**src/rtl/cpu_sequencer.sv**
```systemverilog
// -----------------------------------------------------------------------------
// cpu_sequencer
//
// Multi-cycle control sequencer for the J17 processor. Each instruction is
// stepped through FETCH -> DECODE -> EXECUTE -> (WAIT_ALU | STACK) ->
// WRITEBACK. The sequencer drives the datapath strobes, owns the hardware
// stack pointer, and parks in HALT on HLT, illegal opcodes, stack
// overflow/underflow or a hung multi-cycle ALU operation.
//
// Ports
//   clock       : sole clock, rising edge
//   reset       : synchronous, active-high
//   mem_ready   : instruction memory word valid this cycle
//   opcode      : instruction[31:26], stable from DECODE until next ir_load
//   alu_done    : multi-cycle ALU result valid
//   ir_load     : load instruction register (FETCH and mem_ready)
//   pc_write    : PC unit applies pcControl (WRITEBACK)
//   reg_write   : register file write enable (WRITEBACK, writing classes)
//   alu_start   : one-cycle start pulse for multi-cycle ALU ops
//   stack_push  : stack write strobe
//   stack_pop   : stack read strobe
//   sp          : stack occupancy, 0..STACK_DEPTH
//   halted      : sequencer is in HALT
//   fault       : HALT was entered because of an error
//   fault_code  : 0 none, 1 overflow, 2 underflow, 3 ALU timeout
//   state       : current state, for debug
// -----------------------------------------------------------------------------
module cpu_sequencer #(
   parameter int STACK_DEPTH = 16,
   parameter int ALU_TIMEOUT = 32,
   localparam int SPW = $clog2(STACK_DEPTH) + 1
) (
   input  logic           clock,
   input  logic           reset,
   input  logic           mem_ready,
   input  logic [5:0]     opcode,
   input  logic           alu_done,
   output logic           ir_load,
   output logic           pc_write,
   output logic           reg_write,
   output logic           alu_start,
   output logic           stack_push,
   output logic           stack_pop,
   output logic [SPW-1:0] sp,
   output logic           halted,
   output logic           fault,
   output logic [1:0]     fault_code,
   output logic [2:0]     state
);

   // Wide enough to hold ALU_TIMEOUT-1 for any parameter value >= 1.
   localparam int TW = $clog2(ALU_TIMEOUT + 1);

   localparam logic [5:0] OP_MUL  = 6'd2;
   localparam logic [5:0] OP_DIV  = 6'd3;
   localparam logic [5:0] OP_MULI = 6'd6;
   localparam logic [5:0] OP_DIVI = 6'd7;
   localparam logic [5:0] OP_MOD  = 6'd12;
   localparam logic [5:0] OP_MOV  = 6'd24;
   localparam logic [5:0] OP_HLT  = 6'd26;
   localparam logic [5:0] OP_PUSH = 6'd27;
   localparam logic [5:0] OP_POP  = 6'd28;
   localparam logic [5:0] OP_MOVI = 6'd29;

   localparam logic [1:0] FC_NONE  = 2'd0;
   localparam logic [1:0] FC_OVER  = 2'd1;
   localparam logic [1:0] FC_UNDER = 2'd2;
   localparam logic [1:0] FC_TMO   = 2'd3;

   typedef enum logic [2:0] {
      S_FETCH     = 3'd0,
      S_DECODE    = 3'd1,
      S_EXECUTE   = 3'd2,
      S_WAIT_ALU  = 3'd3,
      S_STACK     = 3'd4,
      S_WRITEBACK = 3'd5,
      S_HALT      = 3'd6
   } state_t;

   state_t         st_q, st_d;
   logic [5:0]     op_q;
   logic [TW-1:0]  tmo_q, tmo_d;
   logic [SPW-1:0] sp_q, sp_d;
   logic           fault_q, fault_d;
   logic [1:0]     code_q, code_d;

   // raw strobes before reset gating
   logic ir_raw, pc_raw, rw_raw, as_raw, pu_raw, po_raw;

   function automatic logic is_mc(input logic [5:0] op);
      return (op == OP_MUL) || (op == OP_DIV) || (op == OP_MULI) ||
             (op == OP_DIVI) || (op == OP_MOD);
   endfunction

   function automatic logic is_illegal(input logic [5:0] op);
      return op >= 6'd30;
   endfunction

   // Single-cycle ALU (0..14 minus MC) and MC together cover 0..14.
   function automatic logic writes_reg(input logic [5:0] op);
      return (op <= 6'd14) || (op == OP_MOV) || (op == OP_MOVI) ||
             (op == OP_POP);
   endfunction

   // ---------------------------------------------------------------------------
   // State and datapath registers
   // ---------------------------------------------------------------------------
   always_ff @(posedge clock) begin
      if (reset) begin
         st_q    <= S_FETCH;
         op_q    <= '0;
         tmo_q   <= '0;
         sp_q    <= '0;
         fault_q <= 1'b0;
         code_q  <= FC_NONE;
      end else begin
         st_q    <= st_d;
         tmo_q   <= tmo_d;
         sp_q    <= sp_d;
         fault_q <= fault_d;
         code_q  <= code_d;
         // Opcode is valid from DECODE on; latch it so later states decode
         // from a register rather than the IR path.
         if (st_q == S_DECODE) op_q <= opcode;
      end
   end

   // ---------------------------------------------------------------------------
   // Next-state and strobe decode
   // ---------------------------------------------------------------------------
   always_comb begin
      st_d    = st_q;
      tmo_d   = tmo_q;
      sp_d    = sp_q;
      fault_d = fault_q;
      code_d  = code_q;
      ir_raw  = 1'b0;
      pc_raw  = 1'b0;
      rw_raw  = 1'b0;
      as_raw  = 1'b0;
      pu_raw  = 1'b0;
      po_raw  = 1'b0;

      case (st_q)
         S_FETCH: begin
            ir_raw = mem_ready;
            if (mem_ready) st_d = S_DECODE;
         end

         S_DECODE: begin
            // Illegal opcodes behave as HLT: clean halt, no fault flagged.
            if ((opcode == OP_HLT) || is_illegal(opcode)) st_d = S_HALT;
            else                                          st_d = S_EXECUTE;
         end

         S_EXECUTE: begin
            if (is_mc(op_q)) begin
               as_raw = 1'b1;
               tmo_d  = '0;
               st_d   = S_WAIT_ALU;
            end else if ((op_q == OP_PUSH) && (sp_q == SPW'(STACK_DEPTH))) begin
               fault_d = 1'b1;
               code_d  = FC_OVER;
               st_d    = S_HALT;
            end else if ((op_q == OP_POP) && (sp_q == '0)) begin
               fault_d = 1'b1;
               code_d  = FC_UNDER;
               st_d    = S_HALT;
            end else if ((op_q == OP_PUSH) || (op_q == OP_POP)) begin
               st_d = S_STACK;
            end else begin
               st_d = S_WRITEBACK;
            end
         end

         S_WAIT_ALU: begin
            // alu_done wins over a timeout landing in the same cycle.
            if (alu_done) begin
               st_d = S_WRITEBACK;
            end else if (tmo_q == TW'(ALU_TIMEOUT - 1)) begin
               fault_d = 1'b1;
               code_d  = FC_TMO;
               st_d    = S_HALT;
            end else begin
               tmo_d = tmo_q + TW'(1);
            end
         end

         S_STACK: begin
            // Bounds were checked in EXECUTE, so sp cannot wrap here.
            if (op_q == OP_PUSH) begin
               pu_raw = 1'b1;
               sp_d   = sp_q + SPW'(1);
            end else begin
               po_raw = 1'b1;
               sp_d   = sp_q - SPW'(1);
            end
            st_d = S_WRITEBACK;
         end

         S_WRITEBACK: begin
            pc_raw = 1'b1;
            rw_raw = writes_reg(op_q);
            st_d   = S_FETCH;
         end

         S_HALT: begin
            st_d = S_HALT;
         end

         default: begin
            st_d = S_FETCH;
         end
      endcase
   end

   // A reset landing mid-instruction must not let the aborted instruction
   // strobe the datapath. ir_load is left alone: reloading the IR while
   // FETCH is being held is harmless.
   assign ir_load    = ir_raw;
   assign pc_write   = pc_raw & ~reset;
   assign reg_write  = rw_raw & ~reset;
   assign alu_start  = as_raw & ~reset;
   assign stack_push = pu_raw & ~reset;
   assign stack_pop  = po_raw & ~reset;

   assign sp         = sp_q;
   assign halted     = (st_q == S_HALT);
   assign fault      = fault_q;
   assign fault_code = code_q;
   assign state      = st_q;

endmodule

```
**config.mk**
```make
export PLATFORM = ihp-sg13g2
export DESIGN_NAME = cpu_sequencer
export DESIGN_NICKNAME = d
export VERILOG_FILES = /design/src/rtl/cpu_sequencer.sv
export SDC_FILE = /design/constraint.sdc
export NUM_CORES = 1
export LEC_CHECK = 0
export BUFFER_PORTS_ARGS = -buffer_cell sg13g2_buf_2
export CORE_MARGIN = 20
export CORE_UTILIZATION = 60
export CTS_BUF_LIST = sg13g2_buf_4 sg13g2_buf_8 sg13g2_buf_16
export CTS_CLUSTER_DIAMETER = 100
export DETAILED_ROUTE_END_ITERATION = 8
export PLACE_DENSITY = 0.9
export SYNTH_ARGS = -nofsm -noshare
export SYNTH_HDL_FRONTEND = slang
export SYNTH_SLANG_ARGS = --single-unit
```
**constraint.sdc**
```tcl
create_clock -name clock -period 1.8 [get_ports clock]
set_clock_uncertainty 0.05 [all_clocks]
set_input_delay 0.36 -clock clock [delete_from_list [all_inputs] [get_ports clock]]
set_output_delay 0.36 -clock clock [all_outputs]
set_load 0.01 [all_outputs]
```
**ihp-sg13g2_excerpts/config.mk**
```make
# Some lines of ihp-sg13g2/config.mk
# The design's config.mk overrides what is set with ?=.
export DONT_USE_CELLS += \
sg13g2_lgcp_1 \
sg13g2_sighold \
sg13g2_slgcp_1 \
sg13g2_dfrbp_2
export IO_PLACER_V ?= Metal2
export IO_PLACER_H ?= Metal3
export CORE_MARGIN ?= 17.5
export PLACE_DENSITY ?= 0.65
export MIN_ROUTING_LAYER    ?= Metal2
export MAX_ROUTING_LAYER    ?= Metal5
```
**ihp-sg13g2_excerpts/tech.lef**
```lef
# Some lines of ihp-sg13g2/lef/sg13g2_tech.lef
LAYER Metal1
  TYPE ROUTING ;
  DIRECTION HORIZONTAL ;
  PITCH 0.42 ;
  WIDTH 0.16 ;
END Metal1
LAYER Metal2
  TYPE ROUTING ;
  DIRECTION VERTICAL ;
  PITCH 0.48 ;
  WIDTH 0.20 ;
END Metal2
LAYER Metal3
  TYPE ROUTING ;
  DIRECTION HORIZONTAL ;
  PITCH 0.42 ;
  WIDTH 0.20 ;
END Metal3
LAYER Metal4
  TYPE ROUTING ;
  DIRECTION VERTICAL ;
  PITCH 0.48 ;
  WIDTH 0.20 ;
END Metal4
LAYER Metal5
  TYPE ROUTING ;
  DIRECTION HORIZONTAL ;
  PITCH 0.42 ;
  WIDTH 0.20 ;
END Metal5
# Some lines of ihp-sg13g2/lef/sg13g2_stdcell.lef
SITE CoreSite
  CLASS CORE ;
  SIZE 0.48 BY 3.78 ;
END CoreSite
```
**ihp-sg13g2_excerpts/setRC.tcl**
```tcl
# Some lines of ihp-sg13g2/setRC.tcl
# kohm/um and pF/um, for estimates until the routed wires are extracted.
set_layer_rc -layer Metal2 -resistance 2.53519E-03 -capacitance 1.69121E-04
set_layer_rc -layer Metal3 -resistance 1.54329E-03 -capacitance 1.82832E-04
set_layer_rc -layer Metal4 -resistance 6.31424E-04 -capacitance 1.66454E-04
set_layer_rc -layer Metal5 -resistance 6.84051E-04 -capacitance 8.57431E-05
set_wire_rc -signal -resistance 2.07259E-03 -capacitance 1.73072E-04
set_wire_rc -clock -resistance 2.48603E-03 -capacitance 1.44812E-04
```
**ihp-sg13g2_excerpts/cells.lib**
```liberty
/* Parts of the Liberty data used for synthesis and timing (excerpt, values as in the source).
   Cells: for some kinds of gate, the type with the most instances after synthesis (run 1). It also
   covers part of the worst setup path after synthesis (run 1). Delay tables are given for some arcs
   of that path, cut to the rows and columns near its slews and loads. Of an arc's conditions, only
   those that set its delay on the path are kept. Everything else is left out. */
/* ihp-sg13g2/lib/sg13g2_stdcell_typ_1p20V_25C.lib */
library (sg13g2_stdcell_typ_1p20V_25C) {
  delay_model : table_lookup;
  capacitive_load_unit (1,pf);
  leakage_power_unit : "1pW";
  time_unit : "1ns";
  voltage_unit : "1V";
  nom_temperature : 25;
  nom_voltage : 1.2;
  operating_conditions (sg13g2_stdcell_typ_1p20V_25C) {
    process : 1;
    temperature : 25;
    voltage : 1.2;
  }
  lu_table_template (TIMING_DELAY_7x7ds1) {
    variable_1 : input_net_transition;
    variable_2 : total_output_net_capacitance;
  }
  cell (sg13g2_a21oi_1) {
    area : 9.072;
    cell_leakage_power : 114.477;
    pin (Y) {
      direction : "output";
      function : "!((A1*A2)+B1)";
      max_capacitance : 0.3;
    }
    pin (A1) {
      direction : "input";
      capacitance : 0.00301392;
    }
    pin (A2) {
      direction : "input";
      capacitance : 0.00304949;
    }
    pin (B1) {
      direction : "input";
      capacitance : 0.00287829;
    }
  }
  cell (sg13g2_a221oi_1) {
    area : 14.5152;
    pin (Y) {
      direction : "output";
      function : "!((A1*A2)+(B1*B2)+C1)";
      max_capacitance : 0.3;
      timing () {
        related_pin : "C1";
        timing_sense : negative_unate;
        timing_type : combinational;
        when : "(!A1 * !A2 * B1 * !B2)";
        cell_rise (TIMING_DELAY_7x7ds1) {
          index_1 ("0.0186, 0.0966, 0.174");
          index_2 ("0.001, 0.0234");
          values ( \
            "0.0608354, 0.227885", \
            "0.0892334, 0.26018", \
            "0.109292, 0.292247" \
          );
        }
      }
    }
    pin (A1) {
      direction : "input";
      capacitance : 0.00296655;
    }
    pin (A2) {
      direction : "input";
      capacitance : 0.00300247;
    }
    pin (B1) {
      direction : "input";
      capacitance : 0.00292453;
    }
    pin (B2) {
      direction : "input";
      capacitance : 0.00302059;
    }
    pin (C1) {
      direction : "input";
      capacitance : 0.0028559;
    }
  }
  cell (sg13g2_dfrbpq_1) {
    area : 48.9888;
    cell_leakage_power : 510.516;
    pin (Q) {
      direction : "output";
      function : "IQ";
      max_capacitance : 0.3;
      timing () {
        related_pin : "CLK";
        timing_sense : non_unate;
        timing_type : rising_edge;
        cell_rise (TIMING_DELAY_7x7ds1) {
          index_1 ("0.0186, 0.0966");
          index_2 ("0.001, 0.0234, 0.039");
          values ( \
            "0.156312, 0.221556, 0.264872", \
            "0.193883, 0.259702, 0.303134" \
          );
        }
      }
    }
    pin (CLK) {
      direction : "input";
      capacitance : 0.00276968;
    }
    pin (D) {
      direction : "input";
      capacitance : 0.00141962;
    }
    pin (RESET_B) {
      direction : "input";
      capacitance : 0.00508666;
    }
    ff (IQ,IQN) {
      clear : "RESET_B'";
      clocked_on : "CLK";
      next_state : "D";
    }
  }
  cell (sg13g2_nand2b_1) {
    area : 9.072;
    pin (Y) {
      direction : "output";
      function : "!(!A_N*B)";
      max_capacitance : 0.3;
      timing () {
        related_pin : "B";
        timing_sense : negative_unate;
        timing_type : combinational;
        cell_fall (TIMING_DELAY_7x7ds1) {
          index_1 ("0.0966, 0.174, 0.3294");
          index_2 ("0.001, 0.0234, 0.039");
          values ( \
            "0.0611691, 0.167966, 0.232847", \
            "0.0754259, 0.198831, 0.266945", \
            "0.0940075, 0.24977, 0.326231" \
          );
        }
      }
    }
    pin (A_N) {
      direction : "input";
      capacitance : 0.00224218;
    }
    pin (B) {
      direction : "input";
      capacitance : 0.00302537;
    }
  }
  cell (sg13g2_nor2_1) {
    area : 7.2576;
    cell_leakage_power : 82.9235;
    pin (Y) {
      direction : "output";
      function : "!(A+B)";
      max_capacitance : 0.3;
    }
    pin (A) {
      direction : "input";
      capacitance : 0.00304068;
    }
    pin (B) {
      direction : "input";
      capacitance : 0.00291906;
    }
  }
  cell (sg13g2_nor3_1) {
    area : 9.072;
    pin (Y) {
      direction : "output";
      function : "!(A+B+C)";
      max_capacitance : 0.3;
      timing () {
        related_pin : "C";
        timing_sense : negative_unate;
        timing_type : combinational;
        cell_rise (TIMING_DELAY_7x7ds1) {
          index_1 ("0.0966, 0.174");
          index_2 ("0.001, 0.0234");
          values ( \
            "0.079928, 0.28532", \
            "0.0963977, 0.315647" \
          );
        }
      }
    }
    pin (A) {
      direction : "input";
      capacitance : 0.00301098;
    }
    pin (B) {
      direction : "input";
      capacitance : 0.00302226;
    }
    pin (C) {
      direction : "input";
      capacitance : 0.00289876;
    }
  }
}
```
* The excerpt's cells in the synthesized netlist (run 1) *
cells by type
  cell type         number  area of all instances (um^2)
  dfrbpq_1          23      1,126.7
  nor2_1            21      152.4
  a21oi_1           19      172.4
  nand2b_1          9       81.6
  nor3_1            5       45.4
  a221oi_1          2       29.0
  other types (25)  111     1,124.8
  all cells         190     2,732.3

* Slew, load and delay along the worst setup path after synthesis (run 1) *
Ideal clock, no wire load.

start of the path
  kind = reg2out
  clock arrival at the launching flip-flop = 0.0000 ns

arc by arc
  cell type  arc       edge in and out  slew at the input (ns)  fanout  output load (pF)  cell delay (ns)  output arrival (ns)
  dfrbpq_1   CLK to Q  rise to rise     0.0000                  3       0.0154            0.1892           0.1892
  buf_1      A to X    rise to rise     0.0724                  10      0.0291            0.1546           0.3438
  nand2b_1   B to Y    rise to fall     0.1267                  8       0.0246            0.1850           0.5288
  nor3_1     C to Y    fall to rise     0.1578                  2       0.0131            0.2102           0.7390
  nand2b_1   B to Y    rise to fall     0.2130                  1       0.0028            0.0905           0.8295
  a221oi_1   C1 to Y   fall to rise     0.0533                  1       0.0100            0.1413           0.9708

end of the path
  data arrival time = 0.9708 ns
  data required time = 1.3900 ns
  setup slack = 0.4192 ns

==> run_results.csv, run 1 <==
group,metric,value,unit
pwr,seq_power_share,65.9,%
timing,slew_headroom,86.51,%
placement,gp_congestion,0.5191,
critical_path,r2r_slack,0.42,ns
route,wl_metal2,2616,um
grt,grt_pass1_wl,7956,um
timing,period_share,87.66,%
critical_path,cp_data_required_time,1.39,ns
final_layout,areaGrowthSynthToFinish,16.07,%
timing,worstMarginPinSlew,0.3382,ns
pwr,pwr-share-comb,15.5,%
synthesis,synthTopCellsByArea,"dfrbpq_1 41%, a21oi_1 6.3%, o21ai_1 6.0%, nor2_1 5.6%, nand2_1 3.7%",
grt,grt_pass1_vias,1366,
timing,drv_fanout,0,
final_layout,final_common_cell,"buf_2",
final_layout,n_antenna_cell,0,
floorplan,core_area,4318,um2
floorplan,initial_core_util,63.28,%
pwr,peakVddDrop,4.523,mV
route,dr_wl_metal3,2201,um
grt,track_usage,6.280,%
timing,layout_min_cycle_time,1.578,ns
clock_tree,clkLatencyLatePin,0.19,ns
clock_tree,clockBufferDepth,2,
timing,slew_viol_final,0,
synthesis,syn_inst,190,
pwr,p_switching,245.4,uW
synthesis,synth.cell_area,2732,um2
clock_tree,cts.htree.levels,2,
critical_path,crit_path_end_kind,"output port",
timing,final-hold-violation-count,0,
timing,rsz0062_at_grt,"no",
floorplan,num_rows,17,
route,drtIter0Drc,121,
floorplan,die_area,11550,um2
route,wl_metal4,233,um
pwr,p_leak,84.13,nW
pwr,power_density,364.9,nW/um2
timing,fin_setup_tns,0,ns
route,drcViolationCount,0,
clock_tree,cts_made_buffers,5,
critical_path,crit_type,"flop to output port",
clock_tree,hold_buffers,0,
synthesis,ys_seq_area_share,41.24,%
synthesis,synth_ff_type,"dfrbpq_1",
pwr,internal_power,912.0,uW
route,drt_first_pass_iters,4,
clock_tree,clk_pin_slew_worst_paths,0.05,ns
route,wl_per_cell,20.62,um
floorplan,die_y,107.5,um
final_layout,final_cell_mix,"27 x buf_2, 23 x dfrbpq_1, 23 x tiehi",
status,status,"completed",
hold_path,hold_class,"flop to flop",
grt,antenna_found_initial,0,
critical_path,r2r-start,"tmo_q[0]",
route,vias_per_cell,5.812,
clock_tree,post_cts_resized,0,
grt,grt_max_degree,9,
route,vias,1424,
floorplan,well_tap_count,0,
route,ant_nets,0,
placement,port-buffer-count,27,
run,maxCapViolCount,0,
synthesis,synth_top_cell_area_share,41.24,%
clock_tree,cts.sinks,23,
synthesis,ys_ff_latch,23,
synthesis,yosysWarnings,1,
synthesis,synth_cell_types,31,
pwr,clockPowerShare,18.5,%
final_layout,final_area,3172,um2
final_layout,drive_above_1_share,14.29,%
timing,max_freq,633.8,MHz
placement,dpl_cell_area,3094,um2
critical_path,cp-endpoint,"alu_start",
grt,grt_remaining_overflow,0,
clock_tree,root_buffer,"buf_4",
final_layout,layout.nets,256,
critical_path,cp-startpoint,"state[1]",
floorplan,fp.dieW,107.5,um
timing,setup_viol,0,
pwr,swShare,21.20,%
synthesis,avgSynthCellArea,14.38,um2
critical_path,crit_fanout,7,
placement,hpwl,3999,um
critical_path,r2r-end,"tmo_q[0]",
synthesis,yosys.area.top_type,"dfrbpq_1",
critical_path,worstPathArrival,1.17,ns
floorplan,ioPinCount,28,
critical_path,worstRegToRegCells,5,
route,highest_layer,"Metal4",
route,wl,5051,um
clock_tree,cts_setup_buffers,0,
clock_tree,cts_tree,"done",
critical_path,start_kind,"flop",
how the worst min path moves through the flow:
stage          startpoint       end  slack [ns]  cells after the start
2_1_floorplan    tmo_q[5]  tmo_q[5]        0.20                      2
3_3_place_gp     tmo_q[5]  tmo_q[5]        0.22                      2
3_5_place_dp     tmo_q[5]  tmo_q[5]        0.22                      2
4_1_cts          tmo_q[5]  tmo_q[5]        0.24                      2
5_1_grt          tmo_q[5]  tmo_q[5]        0.26                      2
6_report         tmo_q[5]  tmo_q[5]        0.24                      2
metrics by stage:
stage	hold slack, ns	power [mW]	setup WS, ns	util, %	std cells
5_1_grt	0.2619	1.205	0.1123	73.45	245
2_1_floorplan	0.2042	0.8987	0.4192	-	212
4_1_cts	0.2364	1.162	0.2136	73.45	245
3_5_place_dp	0.2218	0.9494	0.4420	71.64	239
6_report	0.2361	1.157	0.2222	73.45	245
3_3_place_gp	0.2198	0.9458	0.4668	71.64	239
kinds of logic (layout without fill, tap and decap cells):
kind of cell / Yosys count / count (layout) / synth area share (%)
DFF: 23 / 23 / 41.24
other: 1 / 23 / 0.2656
muxes: 2 / 2 / 1.328
buffers and inverters: 18 / 51 / 5.910
and+or+nand+nor: 96 / 96 / 32.74
xor gates and xnor gates: 5 / 5 / 2.656
AOI/OAI and AO/OA: 45 / 45 / 15.87
layout make-up:
| type | count | area [um2] |
|---|---|---|
| timing repair buffer | 38 | 324.8 |
| tie | 23 | 166.9 |
| fill | 214 | 1147 |
| clock buffer | 5 | 72.58 |
| clock inverter | 1 | 5.443 |
| inverter | 7 | 38.10 |
| sequential | 23 | 1127 |
| multi-input combinational | 148 | 1437 |
registers in the layout, indices dropped and copies added, names as in the netlist:
| name | cells |
|---|---|
| fault_code | 2 |
| fault | 1 |
| sp | 5 |
| op_q | 6 |
| state | 3 |
| tmo_q | 6 |
cell usage after synthesis, types with 3 or more instances:
library cell	count
dfrbpq_1	23
xnor2_1	4
buf_2	3
inv_1	7
nand3_1	10
buf_1	7
nor3_1	5
a22oi_1	4
o21ai_1	18
nand2_1	14
nor2_1	21
nand4_1	5
a21oi_1	19
and2_1	7
nor2b_1	7
nand2b_1	9
nand3b_1	7
metal layers:
layer	global-route usage (%)	vias to the layer above
Metal1	-	763
Metal2	16.51	618
Metal3	9.496	43
Metal4	0	0
Metal5	0	-
critical path, stage by stage, from the launching register on:
cell and delay, ns:
dfrbpq_1 0.23, buf_1 0.16, nor2b_1 0.18, and2_1 0.15, nand2_1 0.07, nor2_1 0.08
buf_2 0.10
power by group through the flow:
stage	clock, mW	combinational (mW)	sequential, mW
finish	0.215	0.180	0.763
floorplan	0	0.133	0.766
global placement	0	0.176	0.770
detailed placement	0	0.177	0.772
global route	0.240	0.199	0.766
CTS	0.220	0.178	0.763
Note: power is estimated with default switching activity, not from simulation.
==> inputs of run 2 (changes only) <==
--- a/config.mk
+++ b/config.mk
@@ -8,7 +8,7 @@
 export BUFFER_PORTS_ARGS = -buffer_cell sg13g2_buf_2
 export CORE_MARGIN = 20
 export CORE_UTILIZATION = 60
-export CTS_BUF_LIST = sg13g2_buf_4 sg13g2_buf_8 sg13g2_buf_16
+export CTS_BUF_LIST = sg13g2_buf_8
 export CTS_CLUSTER_DIAMETER = 100
 export DETAILED_ROUTE_END_ITERATION = 8
 export PLACE_DENSITY = 0.9
==> run 2 against run 1 <==
- fmax increased by 3.5%
- total power increased by 11%
- die area unchanged
- largest cell class unchanged
- largest power group unchanged
==> run_results.csv, run 2 (synthesis results as in run 1) <==
group,metric,value,unit
grt,antenna_found_initial,0,
clock_tree,clkLatencyLatePin,0.14,ns
timing,drv_fanout,0,
grt,grt_max_degree,9,
critical_path,worstPathArrival,1.11,ns
grt,grt_pass1_vias,1384,
final_layout,layout.nets,256,
critical_path,worstPathCellList,"buf_1, nor2b_1, and2_1, nand2_1, nor2_1, buf_2",
final_layout,areaGrowthSynthToFinish,17.73,%
route,wl_per_cell,21.20,um
floorplan,ioPinCount,28,
final_layout,fillers,211,
clock_tree,cts.sinks,23,
run,maxCapViolCount,0,
pwr,p_leak,82.74,nW
critical_path,cp-startpoint,"state[1]",
critical_path,cp-endpoint,"alu_start",
route,vias,1454,
timing,slew_viol_final,0,
critical_path,cp_data_required_time,1.39,ns
timing,period_share,84.70,%
route,vias_per_cell,5.935,
pwr,peakVddDrop,4.281,mV
placement,port-buffer-count,27,
critical_path,crit_path_end_kind,"output port",
timing,worstMarginPinSlew,0.3555,ns
critical_path,r2r-start,"tmo_q[0]",
critical_path,start_kind,"flop",
timing,rsz0062_at_grt,"no",
critical_path,r2r-end,"tmo_q[0]",
pwr,p_switching,263.7,uW
route,wl,5194,um
clock_tree,cts_made_buffers,5,
route,drcViolationCount,0,
route,dr_wl_metal3,2189,um
timing,layout_min_cycle_time,1.525,ns
grt,grt_pass1_wl,8172,um
clock_tree,clockBufferDepth,2,
timing,slew_headroom,85.82,%
route,wl_metal2,2672,um
timing,final-hold-violation-count,0,
critical_path,crit_type,"flop to output port",
route,ant_nets,0,
clock_tree,cts.htree.levels,2,
floorplan,well_tap_count,0,
timing,fin_setup_tns,0,ns
placement,dp.cells,239,
critical_path,critPathMaxStageDelay,0.22,ns
critical_path,r2r_slack,0.41,ns
final_layout,n_antenna_cell,0,
placement,hpwl,3999,um
critical_path,worstRegToRegCells,5,
hold_path,hold_class,"flop to flop",
placement,gp_congestion,0.5191,
timing,setup_viol,0,
clock_tree,cts_tree,"done",
floorplan,core_area,4318,um2
final_layout,final_common_cell,"buf_2",
final_layout,drive_above_1_share,14.29,%
pwr,clockPowerShare,26.1,%
clock_tree,hold_buffers,0,
grt,grt_remaining_overflow,0,
route,drtIter0Drc,128,
route,wl_metal4,305,um
final_layout,finalNonFillerCells,245,
timing,max_freq,655.9,MHz
floorplan,initial_core_util,63.28,%
clock_tree,cts_setup_buffers,0,
pwr,power_density,398.2,nW/um2
hold_path,holdCritStartpoint,"tmo_q[5]",
critical_path,cp_slowest_cell,"dfrbpq_1",
pwr,pwr-share-comb,14.1,%
final_layout,final_cell_mix,"27 x buf_2, 23 x dfrbpq_1, 23 x tiehi",
clock_tree,clk_pin_slew_worst_paths,0.03,ns
route,drt_first_pass_iters,4,
status,status,"completed",
clock_tree,post_cts_resized,0,
clock_tree,root_buffer,"buf_8",
floorplan,fp.dieW,107.5,um
floorplan,die_y,107.5,um
floorplan,die_area,11550,um2
critical_path,crit_fanout,7,
route,highest_layer,"Metal5",
pwr,swShare,20.59,%
pwr,internal_power,1.017,mW
pwr,seq_power_share,59.8,%
floorplan,num_rows,17,
grt,track_usage,6.457,%
## run 2: cell types whose count changed in the layout (fill, tap and decap cells not counted)
cell   previous run  this run
buf_4             5         0
buf_8             0         5
## run 2: metrics by stage
| step | utilization, % | power, mW | hold WS [ns] | worst slack [ns] | instance area [um2] |
|---|---|---|---|---|---|
| finish | 74.50 | 1.281 | 0.2357 | 0.2753 | 3217 |
| global route | 74.50 | 1.331 | 0.2567 | 0.1750 | 3217 |
| CTS | 74.50 | 1.287 | 0.2355 | 0.2683 | 3217 |
| detailed placement | 71.64 | 0.9494 | 0.2218 | 0.4420 | 3094 |
| global placement | 71.64 | 0.9458 | 0.2198 | 0.4668 | 3094 |
| floorplan | - | 0.8987 | 0.2042 | 0.4192 | 2892 |
## run 2: worst min path at each step
stage,endpoint,cells past startpoint
after floorplan,tmo_q[5],2
after global placement,tmo_q[5],2
after detailed placement,tmo_q[5],2
after CTS,tmo_q[5],2
after global routing,tmo_q[5],2
final,tmo_q[5],2
## run 2: critical path: cells and delay by family, from the launching register on
| kind | cells | cell delay (ns) |
|---|---|---|
| buf+inv | 2 | 0.26 |
| simple gates | 4 | 0.49 |
| flops | 1 | 0.22 |
## run 2: cell type report
class                           instances  area (um2)  area share, %
Multi-Input combinational cell        148        1437          44.67
Clock inverter                          1       5.443         0.1692
Clock buffer                            5       117.9          3.666
Timing Repair Buffer                   38       324.8          10.10
Tie cell                               23       166.9          5.189
Sequential cell                        23        1127          35.03
Inverter                                7       38.10          1.184
## run 2: power by group through the flow
stage | clock, mW | sequential, mW | combinational, mW
floorplan | 0 | 0.766 | 0.133
global placement | 0 | 0.770 | 0.176
detailed placement | 0 | 0.772 | 0.177
CTS | 0.341 | 0.766 | 0.180
global route | 0.362 | 0.769 | 0.200
finish | 0.334 | 0.766 | 0.181
## run 2: per-layer routing
metal	GRT usage, %	up-vias
Metal1	-	765
Metal2	17.04	627
Metal3	9.626	58
Metal4	0.1300	4
Metal5	0	-
